<file path="src/rtl/rv64g_l2_pkg.sv">
// Shared encodings for the L2 directory coherence controller: permissions,
// grant caps, controller states and the onehot helper.
package rv64g_l2_pkg;

  localparam logic [1:0] PERM_NTOB = 2'd0;
  localparam logic [1:0] PERM_NTOT = 2'd1;
  localparam logic [1:0] PERM_BTOT = 2'd2;

  localparam logic CAP_BRANCH = 1'b0;
  localparam logic CAP_TRUNK  = 1'b1;

  localparam int unsigned MAX_CORES = 64;

  typedef enum logic [2:0] {
    S_IDLE,
    S_READ,
    S_PSEND,
    S_PWAIT,
    S_WRITE,
    S_GRANT
  } state_e;

  // Callers truncate the result to their own core count.
  function automatic logic [MAX_CORES-1:0] onehot(input logic [31:0] id);
    return {{(MAX_CORES-1){1'b0}}, 1'b1} << id;
  endfunction

endpackage

</file>
<file path="src/rtl/rv64g_l2_probe_tracker.sv">
// Outstanding-probe bookkeeping: pending mask, ack filtering and the sticky
// flag recording whether any real ack returned dirty data.
module rv64g_l2_probe_tracker
  import rv64g_l2_pkg::*;
#(
  parameter  int CORES = 4,
  localparam int CW    = $clog2(CORES)
) (
  input  logic             clk,
  input  logic             rst_n,
  input  logic             load_i,
  input  logic [CORES-1:0] load_mask_i,
  input  logic             active_i,
  input  logic             ack_valid_i,
  input  logic [CW-1:0]    ack_src_i,
  input  logic             ack_dirty_i,
  output logic             dirty_seen_o,
  output logic             done_o
);

  logic [CORES-1:0] pending, pending_nxt, ack_oh;
  logic             ack_hit;

  assign ack_oh      = CORES'(onehot(32'(ack_src_i)));
  // Acks from cores that are not pending are dropped entirely, dirty bit included.
  assign ack_hit     = active_i & ack_valid_i & (|(pending & ack_oh));
  assign pending_nxt = ack_hit ? (pending & ~ack_oh) : pending;
  assign done_o      = ~|pending_nxt;

  always_ff @(posedge clk or negedge rst_n) begin
    if (!rst_n) begin
      pending      <= '0;
      dirty_seen_o <= 1'b0;
    end else if (load_i) begin
      pending      <= load_mask_i;
      dirty_seen_o <= 1'b0;
    end else begin
      pending <= pending_nxt;
      if (ack_hit && ack_dirty_i) dirty_seen_o <= 1'b1;
    end
  end

endmodule

</file>
<file path="src/rtl/rv64g_l2_dir_ctrl.sv">
// Single-transaction coherence controller: reads a directory entry, probes
// other cores as needed, writes the updated entry back and issues the Grant.
module rv64g_l2_dir_ctrl
  import rv64g_l2_pkg::*;
#(
  parameter  int SETS  = 256,
  parameter  int WAYS  = 16,
  parameter  int CORES = 4,
  localparam int SW    = $clog2(SETS),
  localparam int WW    = $clog2(WAYS),
  localparam int CW    = $clog2(CORES)
) (
  input  logic                  clk,
  input  logic                  rst_n,
  input  logic                  req_valid_i,
  output logic                  req_ready_o,
  input  logic [SW-1:0]         req_set_i,
  input  logic [WW-1:0]         req_way_i,
  input  logic [CW-1:0]         req_src_i,
  input  logic [1:0]            req_perm_i,
  output logic [SW-1:0]         dir_rd_set_o,
  input  logic [WAYS-1:0]       dir_rd_valid_i,
  input  logic [WAYS*CORES-1:0] dir_rd_sharers_i,
  input  logic [WAYS-1:0]       dir_rd_owner_valid_i,
  input  logic [WAYS*CW-1:0]    dir_rd_owner_id_i,
  input  logic [WAYS-1:0]       dir_rd_dirty_i,
  output logic                  dir_we_o,
  output logic [SW-1:0]         dir_wr_set_o,
  output logic [WW-1:0]         dir_wr_way_o,
  output logic                  dir_wr_valid_o,
  output logic [CORES-1:0]      dir_wr_sharers_o,
  output logic                  dir_wr_owner_valid_o,
  output logic [CW-1:0]         dir_wr_owner_id_o,
  output logic                  dir_wr_dirty_o,
  output logic                  probe_valid_o,
  input  logic                  probe_ready_i,
  output logic [CORES-1:0]      probe_mask_o,
  output logic                  probe_to_n_o,
  input  logic                  ack_valid_i,
  input  logic [CW-1:0]         ack_src_i,
  input  logic                  ack_dirty_i,
  output logic                  wb_dirty_o,
  output logic                  grant_valid_o,
  input  logic                  grant_ready_i,
  output logic [CW-1:0]         grant_src_o,
  output logic                  grant_perm_o,
  output logic                  busy_o
);

  typedef struct packed {
    logic [SW-1:0] set;
    logic [WW-1:0] way;
    logic [CW-1:0] src;
    logic [1:0]    perm;
  } req_t;

  typedef struct packed {
    logic             v;
    logic [CORES-1:0] s;
    logic             ov;
    logic [CW-1:0]    oid;
    logic             d;
  } ent_t;

  state_e           state;
  req_t             req_q;
  ent_t             ent_q, rd_ent;
  logic [CORES-1:0] mask_q, mask_c, oh_src, oh_oid_rd, oh_oid_q;
  logic             to_n_q, is_ntob, dirty_seen, trk_done, wb_c;

  assign dir_rd_set_o = req_q.set;
  assign is_ntob      = (req_q.perm == PERM_NTOB);

  always_comb begin
    rd_ent.v   = dir_rd_valid_i[req_q.way];
    rd_ent.s   = dir_rd_sharers_i[req_q.way*CORES +: CORES];
    rd_ent.ov  = dir_rd_owner_valid_i[req_q.way];
    rd_ent.oid = dir_rd_owner_id_i[req_q.way*CW +: CW];
    rd_ent.d   = dir_rd_dirty_i[req_q.way];
  end

  assign oh_src    = CORES'(onehot(32'(req_q.src)));
  assign oh_oid_rd = CORES'(onehot(32'(rd_ent.oid)));
  assign oh_oid_q  = CORES'(onehot(32'(ent_q.oid)));

  // Branch requests only disturb a foreign owner; trunk requests strip every other holder.
  always_comb begin
    mask_c = '0;
    if (is_ntob) begin
      if (rd_ent.v && rd_ent.ov && (rd_ent.oid != req_q.src)) mask_c = oh_oid_rd;
    end else if (rd_ent.v) begin
      mask_c = (rd_ent.s | (rd_ent.ov ? oh_oid_rd : '0)) & ~oh_src;
    end
  end

  rv64g_l2_probe_tracker #(.CORES(CORES)) u_trk (
    .clk         (clk),
    .rst_n       (rst_n),
    .load_i      (state == S_READ),
    .load_mask_i (mask_c),
    .active_i    ((state == S_PSEND) || (state == S_PWAIT)),
    .ack_valid_i (ack_valid_i),
    .ack_src_i   (ack_src_i),
    .ack_dirty_i (ack_dirty_i),
    .dirty_seen_o(dirty_seen),
    .done_o      (trk_done)
  );

  // Entry to write back; a demoted owner becomes a sharer and its dirt moves to L2.
  always_comb begin
    dir_wr_sharers_o     = '0;
    dir_wr_owner_valid_o = 1'b0;
    dir_wr_owner_id_o    = '0;
    dir_wr_dirty_o       = 1'b0;
    wb_c                 = dirty_seen;
    if (is_ntob) begin
      dir_wr_sharers_o = (ent_q.v ? ent_q.s : '0) | oh_src | ((mask_q != '0) ? oh_oid_q : '0);
      wb_c             = dirty_seen | (ent_q.v & ent_q.d);
    end else begin
      dir_wr_owner_valid_o = 1'b1;
      dir_wr_owner_id_o    = req_q.src;
      dir_wr_dirty_o       = ent_q.v & ent_q.ov & (ent_q.oid == req_q.src) & ent_q.d;
      wb_c                 = dirty_seen | (ent_q.v & ent_q.ov & ent_q.d & (ent_q.oid != req_q.src));
    end
  end

  assign dir_wr_set_o   = req_q.set;
  assign dir_wr_way_o   = req_q.way;
  assign dir_wr_valid_o = 1'b1;
  assign wb_dirty_o     = dir_we_o & wb_c;
  assign probe_mask_o   = mask_q;
  assign probe_to_n_o   = to_n_q;
  assign grant_src_o    = req_q.src;
  assign grant_perm_o   = is_ntob ? CAP_BRANCH : CAP_TRUNK;

  always_ff @(posedge clk or negedge rst_n) begin
    if (!rst_n) begin
      state         <= S_IDLE;
      req_q         <= '0;
      ent_q         <= '0;
      mask_q        <= '0;
      to_n_q        <= 1'b0;
      req_ready_o   <= 1'b1;
      busy_o        <= 1'b0;
      probe_valid_o <= 1'b0;
      dir_we_o      <= 1'b0;
      grant_valid_o <= 1'b0;
    end else begin
      case (state)
        S_IDLE: if (req_valid_i) begin
          req_q       <= '{set: req_set_i, way: req_way_i, src: req_src_i, perm: req_perm_i};
          req_ready_o <= 1'b0;
          busy_o      <= 1'b1;
          state       <= S_READ;
        end
        S_READ: begin
          ent_q  <= rd_ent;
          mask_q <= mask_c;
          to_n_q <= !is_ntob;
          if (mask_c == '0) begin
            dir_we_o <= 1'b1;
            state    <= S_WRITE;
          end else begin
            probe_valid_o <= 1'b1;
            state         <= S_PSEND;
          end
        end
        S_PSEND: if (probe_ready_i) begin
          probe_valid_o <= 1'b0;
          state         <= S_PWAIT;
        end
        S_PWAIT: if (trk_done) begin
          dir_we_o <= 1'b1;
          state    <= S_WRITE;
        end
        S_WRITE: begin
          dir_we_o      <= 1'b0;
          grant_valid_o <= 1'b1;
          state         <= S_GRANT;
        end
        S_GRANT: if (grant_ready_i) begin
          grant_valid_o <= 1'b0;
          req_ready_o   <= 1'b1;
          busy_o        <= 1'b0;
          state         <= S_IDLE;
        end
        default: state <= S_IDLE;
      endcase
    end
  end

endmodule

</file>
<file path="config.mk">
export PLATFORM = asap7
export DESIGN_NAME = rv64g_l2_dir_ctrl
export DESIGN_NICKNAME = d
export VERILOG_FILES = /design/src/rtl/rv64g_l2_pkg.sv /design/src/rtl/rv64g_l2_probe_tracker.sv /design/src/rtl/rv64g_l2_dir_ctrl.sv
export SDC_FILE = /design/constraint.sdc
export NUM_CORES = 1
export LEC_CHECK = 0
export BUFFER_PORTS_ARGS = -buffer_cell BUFx2_ASAP7_75t_R
export CORE_ASPECT_RATIO = 0.7
export CORE_MARGIN = 1.5
export CORE_UTILIZATION = 39
export CORNER = TC
export CTS_CLUSTER_SIZE = 16
export DETAILED_ROUTE_END_ITERATION = 16
export PLACE_DENSITY = 0.65
export SYNTH_ARGS = -nofsm -noshare
export SYNTH_HDL_FRONTEND = slang
export SYNTH_HIERARCHICAL = 1
export SYNTH_MINIMUM_KEEP_SIZE = 0
export SYNTH_SLANG_ARGS = --single-unit
</file>
<file path="constraint.sdc">
# times in ps, capacitances in fF
create_clock -name clk -period 536 [get_ports clk]
set_input_delay 26.8 -clock clk [delete_from_list [all_inputs] [get_ports clk]]
set_output_delay 26.8 -clock clk [all_outputs]
set_load 2 [all_outputs]
</file>
# [Word level (Yosys, flattened, before mapping)]
# Index checks and enable logic that the tools add are counted.
[classes] n_reduce_logical=22 muxes=40 bitwise=19 order_cmp=1 n_shift=6 n_eq_ne=14
[ops] op="$shiftx A64 B7 Y4" count=1
[ops] op="$mux W4" count=9
[ops] op="$shiftx A32 B6 Y2" count=1
[ops] op="$pmux W3 S6" count=1
[ops] op="$mux W1" count=16
[ops] op="$shl A1 B2 Y4 const A" count=4
[ops] op="$mux W3" count=5
[ops] op="$and A4 B4 Y4" count=3
[ops] op="$bmux W1 S4" count=3
[ops] op="$ne A2 B2 Y1 const B" count=6
[ops] op="$or A4 B4 Y4" count=3
[ops] op="$and A1 B1 Y1" count=9
[ops] op="$reduce_and A3 Y1" count=3
[ops] op="$not A4 Y4" count=2
[ops] op="$pmux W1 S2" count=4
[ops] op="$reduce_bool A2 Y1" count=4
[ops] op="$reduce_or A4 Y1" count=2
[ops] op="$eq A3 B2 Y1 const B" count=2
[ops] op="$eq A3 B3 Y1 const B" count=2
[ops] op="$lt A4 B5 Y1 const B" count=1
[ops] op="$logic_not A4 Y1" count=1
[ops] op="$ne A2 B2 Y1" count=2
[ops] op="$reduce_and A2 Y1" count=2
[ops] op="$reduce_and A4 Y1" count=1
[ops] op="12 further kinds" count=15
[totals] register_bits=43 in_bits=169 output_inout_bits=43 elab_cells=121

# [Longest topological paths before layout]
# Gate-level depths: netlist of the first run.
[depth] ltp_word=10 mapped_depth=12 mapped_depth_nobuf=9

# [By module]
# The synthesis of the first run kept the hierarchy.
[by_module_without_submodules] mod="rv64g_l2_dir_ctrl" cells_each=557 area_each_um2=60.872 instances=1
[by_module_without_submodules] mod="rv64g_l2_probe_tracker" cells_each=37 area_each_um2=4.666 instances=1

# [Worst setup path after synthesis of the first run]
# OpenSTA, ideal clock, no wires.
[synth_timing] path_kind="reg-to-reg" startpoint="register req_q (netlist bit dir_wr_way_o[0])" endpoint="register state[2]" path_stages_with_launch=12 path_buffers=2 arrival_ps=377.1 required_time_ps=508.8 setup_slack_ps=131.7 period_less_slack_ps=404.3 path_cell_list="DFFASRHQNx1 > BUFx6f > AND2x2 > AO21x1 > OA221x2 > AO22x1 > OA211x2 > OA21x2 > AO32x1 > BUFx6f > OA31x2 > OAI22x1"
[synth_between] elab_chain_len=10
[synth_lines] item="start, declared" line_no="rv64g_l2_dir_ctrl.sv:66" rtl="req_t req_q;"
[synth_lines] item="start signal, assigned" line_no="rv64g_l2_dir_ctrl.sv:151" rtl="req_q <= '{set: req_set_i, way: req_way_i, src: req_src_i, perm: req_perm_i};"
[synth_lines] item="$shiftx A32 B6 Y2 or $bmux W1 S4 (tied branches)" line_no="rv64g_l2_dir_ctrl.sv:78, rv64g_l2_dir_ctrl.sv:77"
[synth_lines] item="$shl A1 B2 Y4 or $mux W1 (tied branches)" line_no="rv64g_l2_pkg.sv:25, rv64g_l2_dir_ctrl.sv:77"
[synth_lines] item="$mux W4" line_no="rv64g_l2_dir_ctrl.sv:92" rtl="mask_c = (rd_ent.s | (rd_ent.ov ? oh_oid_rd : '0)) & ~oh_src;"
[synth_lines] item="$or A4 B4 Y4" line_no="rv64g_l2_dir_ctrl.sv:92"
[synth_lines] item="$and A4 B4 Y4" line_no="rv64g_l2_dir_ctrl.sv:92"
[synth_lines] item="$mux W4" line_no="rv64g_l2_dir_ctrl.sv:91" rtl="end else if (rd_ent.v) begin"
[synth_lines] item="$mux W4 (*)" line_no="rv64g_l2_dir_ctrl.sv:89" rtl="if (is_ntob) begin"
[synth_lines] item="named net mask_c[1]" line_no="rv64g_l2_dir_ctrl.sv:68" rtl="logic [CORES-1:0] mask_q, mask_c, oh_src, oh_oid_rd, oh_oid_q;"
[synth_lines] item="$logic_not A4 Y1 (*)" line_no="rv64g_l2_dir_ctrl.sv:160" rtl="if (mask_c == '0) begin"
[synth_lines] item="$mux W3 (*)" line_no="rv64g_l2_dir_ctrl.sv:160"
[synth_lines] item="$pmux W3 S6 (*)" line_no="rv64g_l2_dir_ctrl.sv:149" rtl="case (state)"
[synth_lines] item="end signal, assigned" line_no="rv64g_l2_dir_ctrl.sv:154" rtl="state <= S_READ;"
[synth_lines] item="end signal, assigned" line_no="rv64g_l2_dir_ctrl.sv:162" rtl="state <= S_WRITE;"
[synth_lines] item="end signal, assigned" line_no="rv64g_l2_dir_ctrl.sv:165" rtl="state <= S_PSEND;"
[synth_lines] item="end, declared" line_no="rv64g_l2_dir_ctrl.sv:65" rtl="state_e state;"
# The timed path passes the listed nets; every way through them passes the cells marked *. The select of a mux whose other input is x is not followed.
# A chain may end at the register's enable or synchronous reset.

# [Final worst setup path of the first run]
[layout_timing] startpoint="register req_q (netlist bit dir_wr_way_o[0])" endpoint="register dir_we_o"
[layout_between] elab_chain_len=10
[layout_lines] item="$shiftx A32 B6 Y2 or $bmux W1 S4 (tied branches)" line_no="rv64g_l2_dir_ctrl.sv:78, rv64g_l2_dir_ctrl.sv:77"
[layout_lines] item="$shl A1 B2 Y4 or $mux W1 (tied branches)" line_no="rv64g_l2_pkg.sv:25, rv64g_l2_dir_ctrl.sv:77"
[layout_lines] item="$mux W4" line_no="rv64g_l2_dir_ctrl.sv:92"
[layout_lines] item="$or A4 B4 Y4" line_no="rv64g_l2_dir_ctrl.sv:92"
[layout_lines] item="$and A4 B4 Y4" line_no="rv64g_l2_dir_ctrl.sv:92"
[layout_lines] item="$mux W4" line_no="rv64g_l2_dir_ctrl.sv:91"
[layout_lines] item="$mux W4 (*)" line_no="rv64g_l2_dir_ctrl.sv:89"
[layout_lines] item="$logic_not A4 Y1 (*)" line_no="rv64g_l2_dir_ctrl.sv:160"
[layout_lines] item="$ne A2 B2 Y1 (no source line) (*)"
[layout_lines] item="$reduce_and A3 Y1 (no source line) (*)"
[layout_lines] item="end signal, assigned" line_no="rv64g_l2_dir_ctrl.sv:161" rtl="dir_we_o <= 1'b1;"
[layout_lines] item="end signal, assigned" line_no="rv64g_l2_dir_ctrl.sv:173" rtl="dir_we_o <= 1'b1;"
[layout_lines] item="end signal, assigned" line_no="rv64g_l2_dir_ctrl.sv:177" rtl="dir_we_o <= 1'b0;"
[layout_lines] item="end, declared" line_no="rv64g_l2_dir_ctrl.sv:27" rtl="output logic dir_we_o,"
# Every way passes the cells marked *; elsewhere a longest branch is shown, timed or not. The select of a mux whose other input is x is not followed.

==> results.txt, run 1 <==
Between clock sinks in the finished design, the worst skew comes to 3.10 ps. The slowest stage of the critical path belongs to the cell DFFASRHQNx1. The run gives 0 as the number of cells upsized or downsized after cts. The total negative slack for setup checks is 0 ps, and the clock-pin slew of the registers on the worst-case setup and hold paths is 25 ps.

STA classifies the critical path endpoint as a register. The critical path startpoint category is a register. The share of the clock period used by the worst path was 0.876; the max-slew violation total from the final report was 0. Grouping stages by cell kind, the critical path spends the most delay in compound AO/OA/AOI/OAI gates.

After synthesis, the netlist uses 42 different library cells. From synthesis to final layout, the design area changed by 26.4%. For this design the ratio of total power to cell area is 12,900 mW/mm^2. The async set-reset flop share out of synthesis works out to 1.00. In this run the core area contains 39 standard-cell rows. The fraction of the mapped netlist area in compound gates works out to 0.328. The commonest cells after synthesis are INVx1 (96), NAND2x1 (73), OA211x2 (64), AO21x1 (61), BUFx2 (50).

The run gives 2970 um as the wire length of the first global-routing pass. By area the synthesized netlist is led by DFFASRHQNx1 (25%), OA211x2 (11%), NAND2x1 (9.7%), AO21x1 (8.1%), INVx1 (6.4%). The run gives 5,852 as the via count of the first global-routing pass. TritonCTS built the clock tree.

The die is 18.5 um wide. The number of clock buffers added by TritonCTS is 5. The highest achievable clock rate was 2130 MHz; the post-detailed-placement half-perimeter wirelength was 1600 um. In the final routing, the length of wire on M2 measures 734 um. The predominant post-synthesis flop cell is DFFASRHQNx1. Summing over every cut layer, the via total after detailed routing is 6,235. Height of the die: 13.8 um.

The run finished, with violations left. CTS built an H-tree with a depth of 2. The number of buffers inserted to repair setup after CTS was 0. Setup repair after global routing left no endpoint under its margin.

The signal on the critical path passes through BUFx6f, AND2x2, AO21x1, OA221x2, OA211x2, OA211x2, OA21x2, AO32x1, OA31x2, OAI21x1. Yosys printed 33 warnings. For the sequential fraction of the synthesis area, the log shows 0.249. The via count normalized by instance count is 6.93.

The tools report the global routing usage summed across all routing layers as 0.0882. The core area is 163 um^2, and the final number of setup-violating endpoints is 0. The average instance in the mapped netlist occupies 0.110 um^2. For the routed wire length on M4, the log shows 252 um.

After synthesis, the largest family of logic cells by area is compound AO/OA/AOI/OAI gates. The register cell area after layout was 16.3 um^2; the post-detailed-route wirelength per cell was 2.17 um. In this run, the number of DRC markers left after iteration 0 of detailed routing was 174. Among the stages of the critical path, the cell type that occurs most often is OA211x2. Across the run, the number of max-cap violations was 0.

The logs give 0.403 for the effective utilization at floorplan and 594 for the post-synthesis cell count. The filler cells instantiated in the layout total 914. Post-layout net count: 991. The wire length on M3 was 818 um. INVx1 is the most common cell in the netlist. The post-synthesis share of cell area spent on and, or, nand and nor gates is 0.269.

The run gives 67 ps as the register-to-register path setup slack. The run gives 17 as the quantity of hold-fixing buffers added after cts. The final reports fail on negative hold slack. The required time of the critical path was 577 ps; the quantity of I/O buffers inserted on ports was 210.

The largest stage delay on the critical path was 75 ps; the total DRC errors in the routed layout was 0. The synthesized design contains 43 register bits. The tools report the routability congestion estimate as 0.586.

The clock drives 43 sinks. The tools report the top-level I/O count as 212. The count of buffer and inverter cells on the critical path was 1. The startpoint identified for the worst register-to-register timing path is dir_wr_way_o[0]. For the worst-skew pair, the clock arrives at the later sink with an insertion delay of 57 ps. Area share of xor/xnor cells in the synthesized design: 0.00489. In this run the number of cells on the critical path is 10. For the worst flop-to-flop path, the logic depth is 10. The count of final hold-check violations is 7.

The area of the multi-input gates was 39.5 um^2; the minimum clock period after layout was 469 ps. The worst-case headroom to the max-slew limit is 0.356. The total overflow left after global routing is 0.

The worst hold-check slack was -3.30 ps. The die footprint came out at 256 um^2. The adder-cell share of the synthesized area was 0. The clock passes through at most 2 buffers. Entering global routing, the biggest net connects 78 pins. The root buffer cell chosen for the clock tree is BUFx4.

The setup path with the least slack is of type register to register. DFFASRHQNx1 takes more of the synthesized area than any other cell. The repair_antennas step left the layout with diodes totalling 0. Summing every instance area after synthesis gives 65.5 um^2. Total iterations of the first detailed-routing run: 4. VDD sags by at most 0.00417 V. The leakage dissipation was 59.0 nW; the share of cells above drive strength 1 was 0.478.

The critical-path maximum fanout is 77, and the area share of the largest cell type after synthesis is 0.249. The tightest min-delay check is of the input pin to async pin type. For the pin with the worst max-slew slack, the measured transition is 206 ps. The final layout contains routed wiring with a total length of 1950 um. The tools report the data arrival time of the critical path as 510 ps. In this run the remaining antenna-violating nets after routing total 0.

The endpoint identified for the worst register-to-register timing path is dir_we_o.
[worst reg2reg max path, stage by stage (launching register included)]
cell         delay [ps]
DFFASRHQNx1          75
BUFx6f               43
AND2x2               80
AO21x1               25
OA221x2              39
OA211x2              40
OA211x2              34
OA21x2               25
AO32x1               41
OA31x2               34
OAI21x1              16
[stage by stage]
stage | power [mW] | instance area [um^2] | util | worst slack (ps) | instances
6_report | 1.07 | 82.9 | 0.510 | 66.6 | 900
5_1_grt | 1.12 | 82.9 | 0.510 | 63.8 | 900
4_1_cts | 1.07 | 82.3 | 0.506 | 85.6 | 893
3_5_place_dp | 1.02 | 80.4 | 0.495 | 86.7 | 869
3_3_place_gp | 1.01 | 80.4 | 0.495 | 93.7 | 869
2_1_floorplan | 0.928 | 67.4 | - | 132 | 636
[routing by layer]
layer | GRT usage | part of all wire | vias to the layer above
M1 | - | - | 2398
M2 | 0.204 | 0.38 | 3220
M3 | 0.153 | 0.42 | 491
M4 | 0.0394 | 0.13 | 126
M5 | 0.0403 | 0.074 | 0
M6 | 0 | 0 | 0
M7 | 0 | 0 | -
[cells by family (layout without fill, tap and decap cells)]
| logic type | Yosys count | after routing |
|---|---|---|
| other | 2 | 44 |
| AOI/OAI and AO/OA | 188 | 188 |
| and+or+nand+nor | 197 | 197 |
| xor gates and xnor gates | 2 | 2 |
| DFF | 43 | 43 |
| buffers and inverters | 162 | 348 |
[state kept, by name, summed over array words and instances (netlist names)]
signal and flops:
dir_wr_way_o 4, req_ready_o 1, ent_q 9, dir_we_o 1, u_trk/dirty_seen_o 1, probe_valid_o 1, grant_src_o 2, probe_to_n_o 1
grant_valid_o 1, req_q 2, busy_o 1, state 3, dir_rd_set_o 8, probe_mask_o 4, u_trk/pending 4
[where the power goes]
part           internal (mW)  switching, mW  leakage [nW]
Sequential             0.158         0.0509          7.46
Clock                 0.0187         0.0323         0.776
Combinational          0.397          0.413          50.7
[how the worst max path moves through the flow]
stage / from / to / slack [ps]
floorplan: dir_wr_way_o[0] / state[2] / 132
finish: dir_wr_way_o[0] / dir_we_o / 67
global route: dir_wr_way_o[0] / dir_we_o / 64
CTS: dir_wr_way_o[0] / dir_we_o / 86
global placement: dir_wr_way_o[0] / dir_we_o / 94
detailed placement: dir_wr_way_o[0] / dir_we_o / 87
[final cells by class]
type                       instances  area share
multi-input combinational        387       0.477
timing repair buffer             242       0.215
sequential                        43       0.197
inverter                          99      0.0530
tap                               78      0.0275
tie                               44      0.0232
clock buffer                       5     0.00616
clock inverter                     2     0.00194
[layout by cell type, fill, tap and decap left out, types with 2 or more instances in the layout]
master	count
INVx1	96
OA221x2	4
OAI21x1	11
AND4x1	3
AO21x1	61
OR4x1	2
NAND2x1	73
OA211x2	64
AO32x1	4
OA22x2	4
AOI21x1	3
INVx3	2
BUFx4	5
AO211x2	3
AND2x2	35
TIEHIx1	44
BUFx2	234
OR3x1	21
XNOR2x2	2
OA222x2	2
OR5x1	3
OR2x2	3
BUFx3	7
OAI22x1	3
OA21x2	17
AND3x1	20
DFFASRHQNx1	43
INVx2	2
NOR3x1	2
AOI211x1	2
NOR2x1	33
OA33x2	4
Power figures use the tool's default switching activity.
==> run 2: changes to the inputs <==
--- a/config.mk
+++ b/config.mk
@@ -5,6 +5,7 @@
 export SDC_FILE = /design/constraint.sdc
 export NUM_CORES = 1
 export LEC_CHECK = 0
+export ABC_AREA = 1
 export BUFFER_PORTS_ARGS = -buffer_cell BUFx2_ASAP7_75t_R
 export CORE_ASPECT_RATIO = 0.7
 export CORE_MARGIN = 1.5
==> results.txt, run 2 <==
Commonest cells after routing, fill and taps aside: BUFx2 (223), OA21x2 (74), OAI21x1 (63) (was BUFx2 (234), INVx1 (96), NAND2x1 (73)). The post-route cell area is 84.3 um^2 (was 82.9 um^2). The logs give 0.580 (was 0.586) for the routability congestion estimate and 5,888 (was 6,235) for the via count. The tools report the total of max-cap violations as 0 (unchanged). The sum of routed wire length over all layers came out at 1860 um (was 1950 um).

For the routed wire length on M4, the log shows 231 um (was 252 um). The data arrival time of the critical path is 490 ps (was 510 ps). The library cell appearing most often on the critical path was AOI21x1 (was OA211x2).

The core area is 171 um^2 (was 163 um^2), and the largest stage delay on the critical path is 87 ps (was 75 ps). The run gives 1 (was 7) as the count of final hold-check violations. The logs give 5 (unchanged) for the number of buffers created by CTS and 120 (was 174) for the violation count after the first detailed-route iteration. Via count normalized by instance count: 6.62 (was 6.93).

Final global-route overflow total: 0 (unchanged). The maximum clock insertion buffer count is 2 (unchanged). The actual slew at the worst max-slew pin is 197 ps (was 206 ps), and the async set-reset flop share out of synthesis is 1.00 (unchanged).

The antenna diode instance count is 0 (unchanged). The total DRC errors in the routed layout is 0 (unchanged), and the maximum number of pins on one net before global-route repair is 81 (was 78). TritonCTS built the clock tree. The worst-case headroom to the max-slew limit was 0.385 (was 0.356). The predominant post-synthesis flop cell was DFFASRHQNx1 (unchanged). Critical-path maximum fanout: 80 (was 77). The logs give 56 ps (was 57 ps) for the worst-skew pair later-pin latency and 0.00477 V (was 0.00417 V) for the largest vdd supply drop. The run gives 5,864 (was 5,852) as the via count of the first global-routing pass. The flow ran to the end, but the final reports show violations. For the total negative slack for setup checks, the log shows 0 ps (unchanged). Setup repair after global routing left no endpoint under its margin. The number of nets still failing antenna checks after routing was 0 (unchanged). The flip-flop count of the largest register, all copies and words added was 9 (unchanged). The most common cell in the synthesized netlist was OA21x2 (was INVx1). The area share of the largest cell type after synthesis is 0.237 (was 0.249), and the post-synthesis cell count is 597 (was 594). The post-detailed-route wirelength per cell was 2.09 um (was 2.17 um). The register with the most flip-flops was ent_q (unchanged). For the clock tree skew after final layout, the log shows 3.07 ps (was 3.10 ps).

The count of standard-cell rows is 40 (was 39). The category of the worst setup path capture point was a register (unchanged). The tools report the die footprint as 266 um^2 (was 256 um^2). The global routing usage summed across all routing layers is 0.0835 (was 0.0882). The mean cell area of the mapped netlist works out to 0.115 um^2 (was 0.110 um^2). For the total iterations of the first detailed-routing run, the log shows 4 (unchanged). The class of the most critical setup path is register to register (unchanged). The run gives -0.461 ps (was -3.30 ps) as the worst hold-check slack. The library cell contributing the largest single delay on the critical path is DFFASRHQNx1 (unchanged).

The power density over the cells is 12,900 mW/mm^2 (about the same). For the cell area reported after detailed placement, the log shows 82.5 um^2 (was 80.4 um^2). The sequential fraction of the synthesis area was 0.237 (was 0.249). The layout-stage area growth over the synthesis result is 22.6% (was 26.4%).

The post-layout net count is 979 (was 991), and the quantity of I/O buffers inserted on ports is 210 (unchanged). Leading post-synthesis cells by instance count: OA21x2 (74), OAI21x1 (63), INVx1 (61), NOR2x1 (57), AOI21x1 (49) (was INVx1 (96), NAND2x1 (73), OA211x2 (64), AO21x1 (61), BUFx2 (50)). Minimum clock period after layout: 451 ps (was 469 ps).

The tools report the top-level I/O count as 212 (unchanged). For the highest achievable clock rate, the log shows 2220 MHz (was 2130 MHz). The most area-hungry cell type in the Yosys netlist was DFFASRHQNx1 (unchanged). Top post-synthesis cells by area: DFFASRHQNx1 (24%), OA21x2 (11%), OAI21x1 (11%), AOI21x1 (8.3%), NOR2x1 (7.2%) (was DFFASRHQNx1 (25%), OA211x2 (11%), NAND2x1 (9.7%), AO21x1 (8.1%), INVx1 (6.4%)). The run gives 68.8 um^2 (was 65.5 um^2) as the post-synthesis cell area.

The leakage dissipation is 61.0 nW (was 59.0 nW). Root buffer selected by CTS: BUFx4 (unchanged). The share of cells above drive strength 1 works out to 0.440 (was 0.478).

The path class of the lowest-slack min-delay path was input pin to async pin (unchanged). The register cell area after layout came out at 16.3 um^2 (unchanged). The run gives 2920 um (was 2970 um) as the wire length of the first global-routing pass. The share of the clock period used by the worst path works out to 0.842 (was 0.876). The run gives 1560 um (was 1600 um) as the post-detailed-placement half-perimeter wirelength.

The logs give 959 (was 914) for the number of fill cells and 0 (unchanged) for the number of cells upsized or downsized after cts. Max-slew violation total from the final report: 0 (unchanged). The number of synthesized register bits works out to 43 (unchanged).

For the area of the multi-input gates, the log shows 42.6 um^2 (was 39.5 um^2). For the final number of setup-violating endpoints, the log shows 0 (unchanged). Failing checks: negative hold slack (unchanged).

Most frequent standard cell in the layout excluding fill and tap cells: BUFx2 (unchanged). For the clock sink total, the log shows 43 (unchanged). The clock-pin slew of the registers on the worst-case setup and hold paths is 24 ps (was 25 ps), and the die span in x is 18.9 um (was 18.5 um). List of cells traversed by the critical path: BUFx6f, NAND2x1, AOI21x1, OAI21x1, NOR2x2, INVx2, NAND2x1, NAND3x1, AOI21x1, AOI21x1, NAND2x2, NOR2x1, OAI21x1, AOI21x1 (was BUFx6f, AND2x2, AO21x1, OA221x2, OA211x2, OA211x2, OA21x2, AO32x1, OA31x2, OAI21x1).

The logs give 575 ps (was 577 ps) for the required time of the critical path and 700 um (was 734 um) for the routed length on M2. The critical path startpoint category was a register (unchanged). The tools report the wire length on M3 as 754 um (was 818 um).

Number of warnings reported in the yosys synthesis log: 33 (unchanged). The H-tree level count is 2 (unchanged). The run gives 33 (was 42) as the count of cell types in the netlist.

The height of the die is 14.1 um (was 13.8 um). For the effective utilization at floorplan, the log shows 0.403 (about the same).
## run 2: cell types whose count changed in the layout (fill, tap and decap cells not counted), moves of 15 or more
cell / delta
OA21x2: +57
AO21x1: -20
OR3x1: -15
NAND2x1: -29
OA211x2: -64
INVx1: -35
AOI21x1: +46
OAI21x1: +52
NOR2x1: +24
AND2x2: -20
## run 2: worst paths after layout
check | from | cells past startpoint | to | slack (ps)
max in group asynchronous | rst_n | 1 | req_ready_o | 454
max reg2reg | dir_wr_way_o[0] | 14 | dir_we_o | 85
min in group clk | req_set_i[1] | 3 | dir_rd_set_o[1] | 2
min reg2reg | busy_o | 1 | busy_o | 56
max | dir_wr_way_o[0] | 14 | dir_we_o | 85
min | rst_n | 1 | dir_rd_set_o[3] | -0.5
## run 2: layer usage
layer,vias up,GRT usage,share of wire
M1,2325,-,-
M2,3022,0.185,0.38
M3,414,0.142,0.41
M4,127,0.0424,0.12
M5,0,0.0450,0.093
M6,0,0,0
M7,-,0,0
## run 2: through the flow
stage          cells  power, mW  setup slack [ps]  utilization  hold slack, ps
5_1_grt          890       1.14              71.5        0.494           0.224
6_report         890       1.09              84.9        0.494          -0.461
2_1_floorplan    639      0.960               175            -           0.132
4_1_cts          886       1.09              93.9        0.492          0.0228
3_3_place_gp     870       1.02              99.6        0.483            44.9
3_5_place_dp     870       1.03              92.0        0.483            45.6
## run 2: final cells by class
class	instances	area share
multi-input combinational	417	0.506
sequential	43	0.193
tap	80	0.0277
clock buffer	7	0.0105
inverter	71	0.0415
tie	44	0.0228
timing repair buffer	228	0.199
## run 2: logic make-up after synthesis
group	after synthesis	synth area share
xor+xnor	2	0.00487
compound gates	236	0.370
other cells	2	0.00127
simple gates	179	0.244
buf+inv	135	0.142
flops	43	0.237
## run 2: report_power, final
group	internal (mW)	switching (mW)
Sequential	0.158	0.0399
Clock	0.0310	0.0294
Combinational	0.341	0.489
Total	0.531	0.558
## run 2: worst max-delay path, delay by kind of cell, from the launching register on
family | cells | cell delay [ps]
and+or+nand+nor | 6 | 134
DFF | 1 | 87
buffers and inverters | 2 | 73
AOI/OAI and AO/OA | 6 | 114
## run 2: timing repair
action | 4_1_cts | 5_1_grt
setup buffers | 0 | 0
endpoints found under the hold margin | 9 | 4
hold buffers | 9 | 4
==> run 3: changes to the inputs <==
==> constraint.sdc (replaced) <==
# times in ps, capacitances in fF
create_clock -name clk -period 425 [get_ports clk]
set_input_delay 21.25 -clock clk [delete_from_list [all_inputs] [get_ports clk]]
set_output_delay 21.25 -clock clk [all_outputs]
set_load 2 [all_outputs]
==> results.txt, run 3 (synthesized netlist as in run 2, its figures left out) <==
The category of the worst setup path capture point is a register (unchanged). The number of fill cells was 958 (was 959). The library cell contributing the largest single delay on the critical path was DFFASRHQNx1 (unchanged).

The number of buffers inserted to repair setup after CTS is 0 (unchanged), and the fraction of power consumed by the clock network is 0.054 (was 0.055). Commonest cells after routing, fill and taps aside: BUFx2 (233), OA21x2 (74), OAI21x1 (63) (was BUFx2 (223), OA21x2 (74), OAI21x1 (63)). The actual slew at the worst max-slew pin is 198 ps (was 197 ps), and the post-detailed-placement half-perimeter wirelength is 1570 um (was 1560 um).

The top-level I/O count is 212 (unchanged), and the share of total power in sequential cells is 0.180 (was 0.182). Register with the most flip-flops: ent_q (unchanged). The share of cells above drive strength 1 is 0.452 (was 0.440), and the post-detailed-route wirelength per cell is 2.11 um (was 2.09 um).

The post-route non-filler standard cell count is 905 (was 890). The logs give 3.16 ps (was 3.07 ps) for the clock tree skew after final layout and 2500 MHz (was 2220 MHz) for the highest achievable clock rate. The maximum number of pins on one net before global-route repair is 68 (was 81). The required time of the critical path was 465 ps (was 575 ps); the critical-path maximum fanout was 55 (was 80).

For the count of standard-cell rows, the log shows 40 (unchanged). Family of cells with the greatest summed delay on the critical path: compound AO/OA/AOI/OAI gates (was simple AND/OR/NAND/NOR gates). For the via count, the log shows 6,043 (was 5,888). Setup repair after global routing left no endpoint under its margin. The max-slew violation total from the final report was 0 (unchanged); the final global-route overflow total was 0 (unchanged). The flow ran to the end, and the final reports show no timing, DRC or antenna violations. For the final number of setup-violating endpoints, the log shows 0 (unchanged). The share of the clock period used by the worst path was 0.940 (was 0.842); the routability congestion estimate was 0.571 (was 0.580).

The total of max-cap violations was 0 (unchanged); the wire length of the first global-routing pass was 2990 um (was 2920 um). The tools report the H-tree level count as 2 (unchanged). The run gives 5,976 (was 5,864) as the via count of the first global-routing pass. The run gives 1910 um (was 1860 um) as the sum of routed wire length over all layers. The tools report the critical path startpoint category as a register (unchanged).

The clock sink total was 43 (unchanged); the count of buffer and inverter cells on the critical path was 2 (unchanged). Layout-stage area growth over the synthesis result: 24.6% (was 22.6%). The largest vdd supply drop is 0.00470 V (was 0.00477 V).

Routed wire length on M4: 253 um (was 231 um). Path class of the lowest-slack min-delay path: input pin to register (was input pin to async pin). The post-layout net count is 993 (was 979), and the global routing usage summed across all routing layers is 0.0856 (was 0.0835). The core area is 171 um^2 (unchanged).

The minimum clock period after layout is 400 ps (was 451 ps), and the flip-flop count of the largest register, all copies and words added is 9 (unchanged). The run gives 62.8 nW (was 61.0 nW) as the leakage dissipation. The via count normalized by instance count was 6.68 (was 6.62); the power density over the cells was 16,200 mW/mm^2 (was 12,900 mW/mm^2). The root buffer selected by CTS is BUFx4 (unchanged). The clock-pin slew of the registers on the worst-case setup and hold paths was 25 ps (was 24 ps); the effective utilization at floorplan was 0.403 (unchanged). The quantity of I/O buffers inserted on ports works out to 210 (unchanged). The total DRC errors in the routed layout is 0 (unchanged), and the height of the die is 14.1 um (unchanged). List of cells traversed by the critical path: BUFx6f, BUFx10, NAND2x1, AOI21x1, OAI21x1, OAI22x1, NAND2x1, AOI21x1, AOI21x1, NAND2x2, NOR2x1, OAI21x1, AOI21x1 (was BUFx6f, NAND2x1, AOI21x1, OAI21x1, NOR2x2, INVx2, NAND2x1, NAND3x1, AOI21x1, AOI21x1, NAND2x2, NOR2x1, OAI21x1, AOI21x1).

The data arrival time of the critical path is 439 ps (was 490 ps). The worst-case headroom to the max-slew limit is 0.382 (was 0.385), and the violation count after the first detailed-route iteration is 82 (was 120). The run gives 2 (unchanged) as the maximum clock insertion buffer count. The library cell appearing most often on the critical path was AOI21x1 (unchanged). Largest stage delay on the critical path: 63 ps (was 87 ps). The fraction of power spent switching nets works out to 0.514 (was 0.513).

The most frequent standard cell in the layout excluding fill and tap cells was BUFx2 (unchanged). For the total iterations of the first detailed-routing run, the log shows 3 (was 4). Proportion of power drawn by combinational gates: 0.766 (was 0.762). TritonCTS built the clock tree. The reported net switching power is 714 uW (was 558 uW). The total negative slack for setup checks was 0 ps (unchanged); the design internal power was 675 uW (was 531 uW). The number of buffers created by CTS came out at 5 (unchanged).

The tools report the worst-skew pair later-pin latency as 57 ps (was 56 ps). The number of nets still failing antenna checks after routing was 0 (unchanged). The class of the most critical setup path was register to register (unchanged).

The die footprint came out at 266 um^2 (unchanged). The die span in x is 18.9 um (unchanged). Count of final hold-check violations: 0 (was 1). The wire length on M3 was 764 um (was 754 um); the antenna diode instance count was 0 (unchanged). The logs give 876 (was 870) for the number of placed cells counting well taps and 702 um (was 700 um) for the routed length on M2.
==> run 3: cell count changes in the layout (fill, tap and decap cells not counted), sizes merged <==
| cell | previous run | this run |
|---|---|---|
| BUF | 235 | 250 |
==> run 3: worst paths after layout <==
check | start | end | slack (ps) | cells after the start
setup reg to reg | dir_wr_way_o[0] | dir_we_o | 25 | 13
hold reg to reg | ent_q[0] | ent_q[0] | 56 | 1
min in group asynchronous | rst_n | dir_rd_set_o[7] | 11 | 2
setup / recovery | dir_wr_way_o[0] | dir_we_o | 25 | 13
max in group asynchronous | rst_n | req_ready_o | 334 | 2
hold / removal | ack_dirty_i | u_trk/dirty_seen_o | 2 | 4
==> run 3: power groups by stage <==
| stage | sequential (mW) | combinational, mW | clock [mW] |
|---|---|---|---|
| final | 0.250 | 1.06 | 0.0747 |
| after detailed placement | 0.253 | 1.06 | 0 |
| after global placement | 0.252 | 1.05 | 0 |
| after global routing | 0.254 | 1.12 | 0.0796 |
| after floorplan | 0.239 | 0.972 | 0 |
| after CTS | 0.250 | 1.07 | 0.0753 |
==> run 3: worst reg2reg max path, delay by kind of cell, from the launching register on <==
family	cells	stage delay (ps)
AO/OA/AOI/OAI	7	151
buffers and inverters	2	73
flip-flops	1	63
AND/OR/NAND/NOR	4	96
==> run 3: layout make-up <==
| type | instances | area, um^2 | share of cell area |
|---|---|---|---|
| multi-input cells | 417 | 42.7 | 0.498 |
| repair buffers | 242 | 18.1 | 0.211 |
| flip-flops and latches | 43 | 16.3 | 0.190 |
| inverters | 71 | 3.50 | 0.0408 |
| well taps | 80 | 2.33 | 0.0272 |
| tie cells | 44 | 1.92 | 0.0224 |
| clock buffers | 8 | 0.860 | 0.0100 |
==> run 3: what timing repair did <==
action | in CTS | in global routing
resized for setup | 0 | 2
hold endpoints to repair | 21 | 0
setup endpoints to repair | 0 | 1
hold buffers | 21 | 0
==> run 3: per-layer routing <==
layer,track usage,vias to the layer above
M1,-,2354
M6,0,0
M5,0.0481,2
M2,0.193,3103
M3,0.143,452
M4,0.0424,132
M7,0,-
==> run 3: per-stage QoR <==
| stage | worst slack, ps | utilization | total power [mW] | area, um^2 | hold slack, ps |
|---|---|---|---|---|---|
| 5_1_grt | 9.84 | 0.502 | 1.46 | 85.8 | 1.22 |
| 3_5_place_dp | 24.1 | 0.487 | 1.31 | 83.3 | 40.0 |
| 3_3_place_gp | 34.7 | 0.487 | 1.30 | 83.3 | 39.1 |
| 2_1_floorplan | 64.4 | - | 1.21 | 70.6 | -5.42 |
| 6_report | 25.4 | 0.502 | 1.39 | 85.8 | 1.92 |
| 4_1_cts | 27.1 | 0.501 | 1.39 | 85.6 | 1.94 |
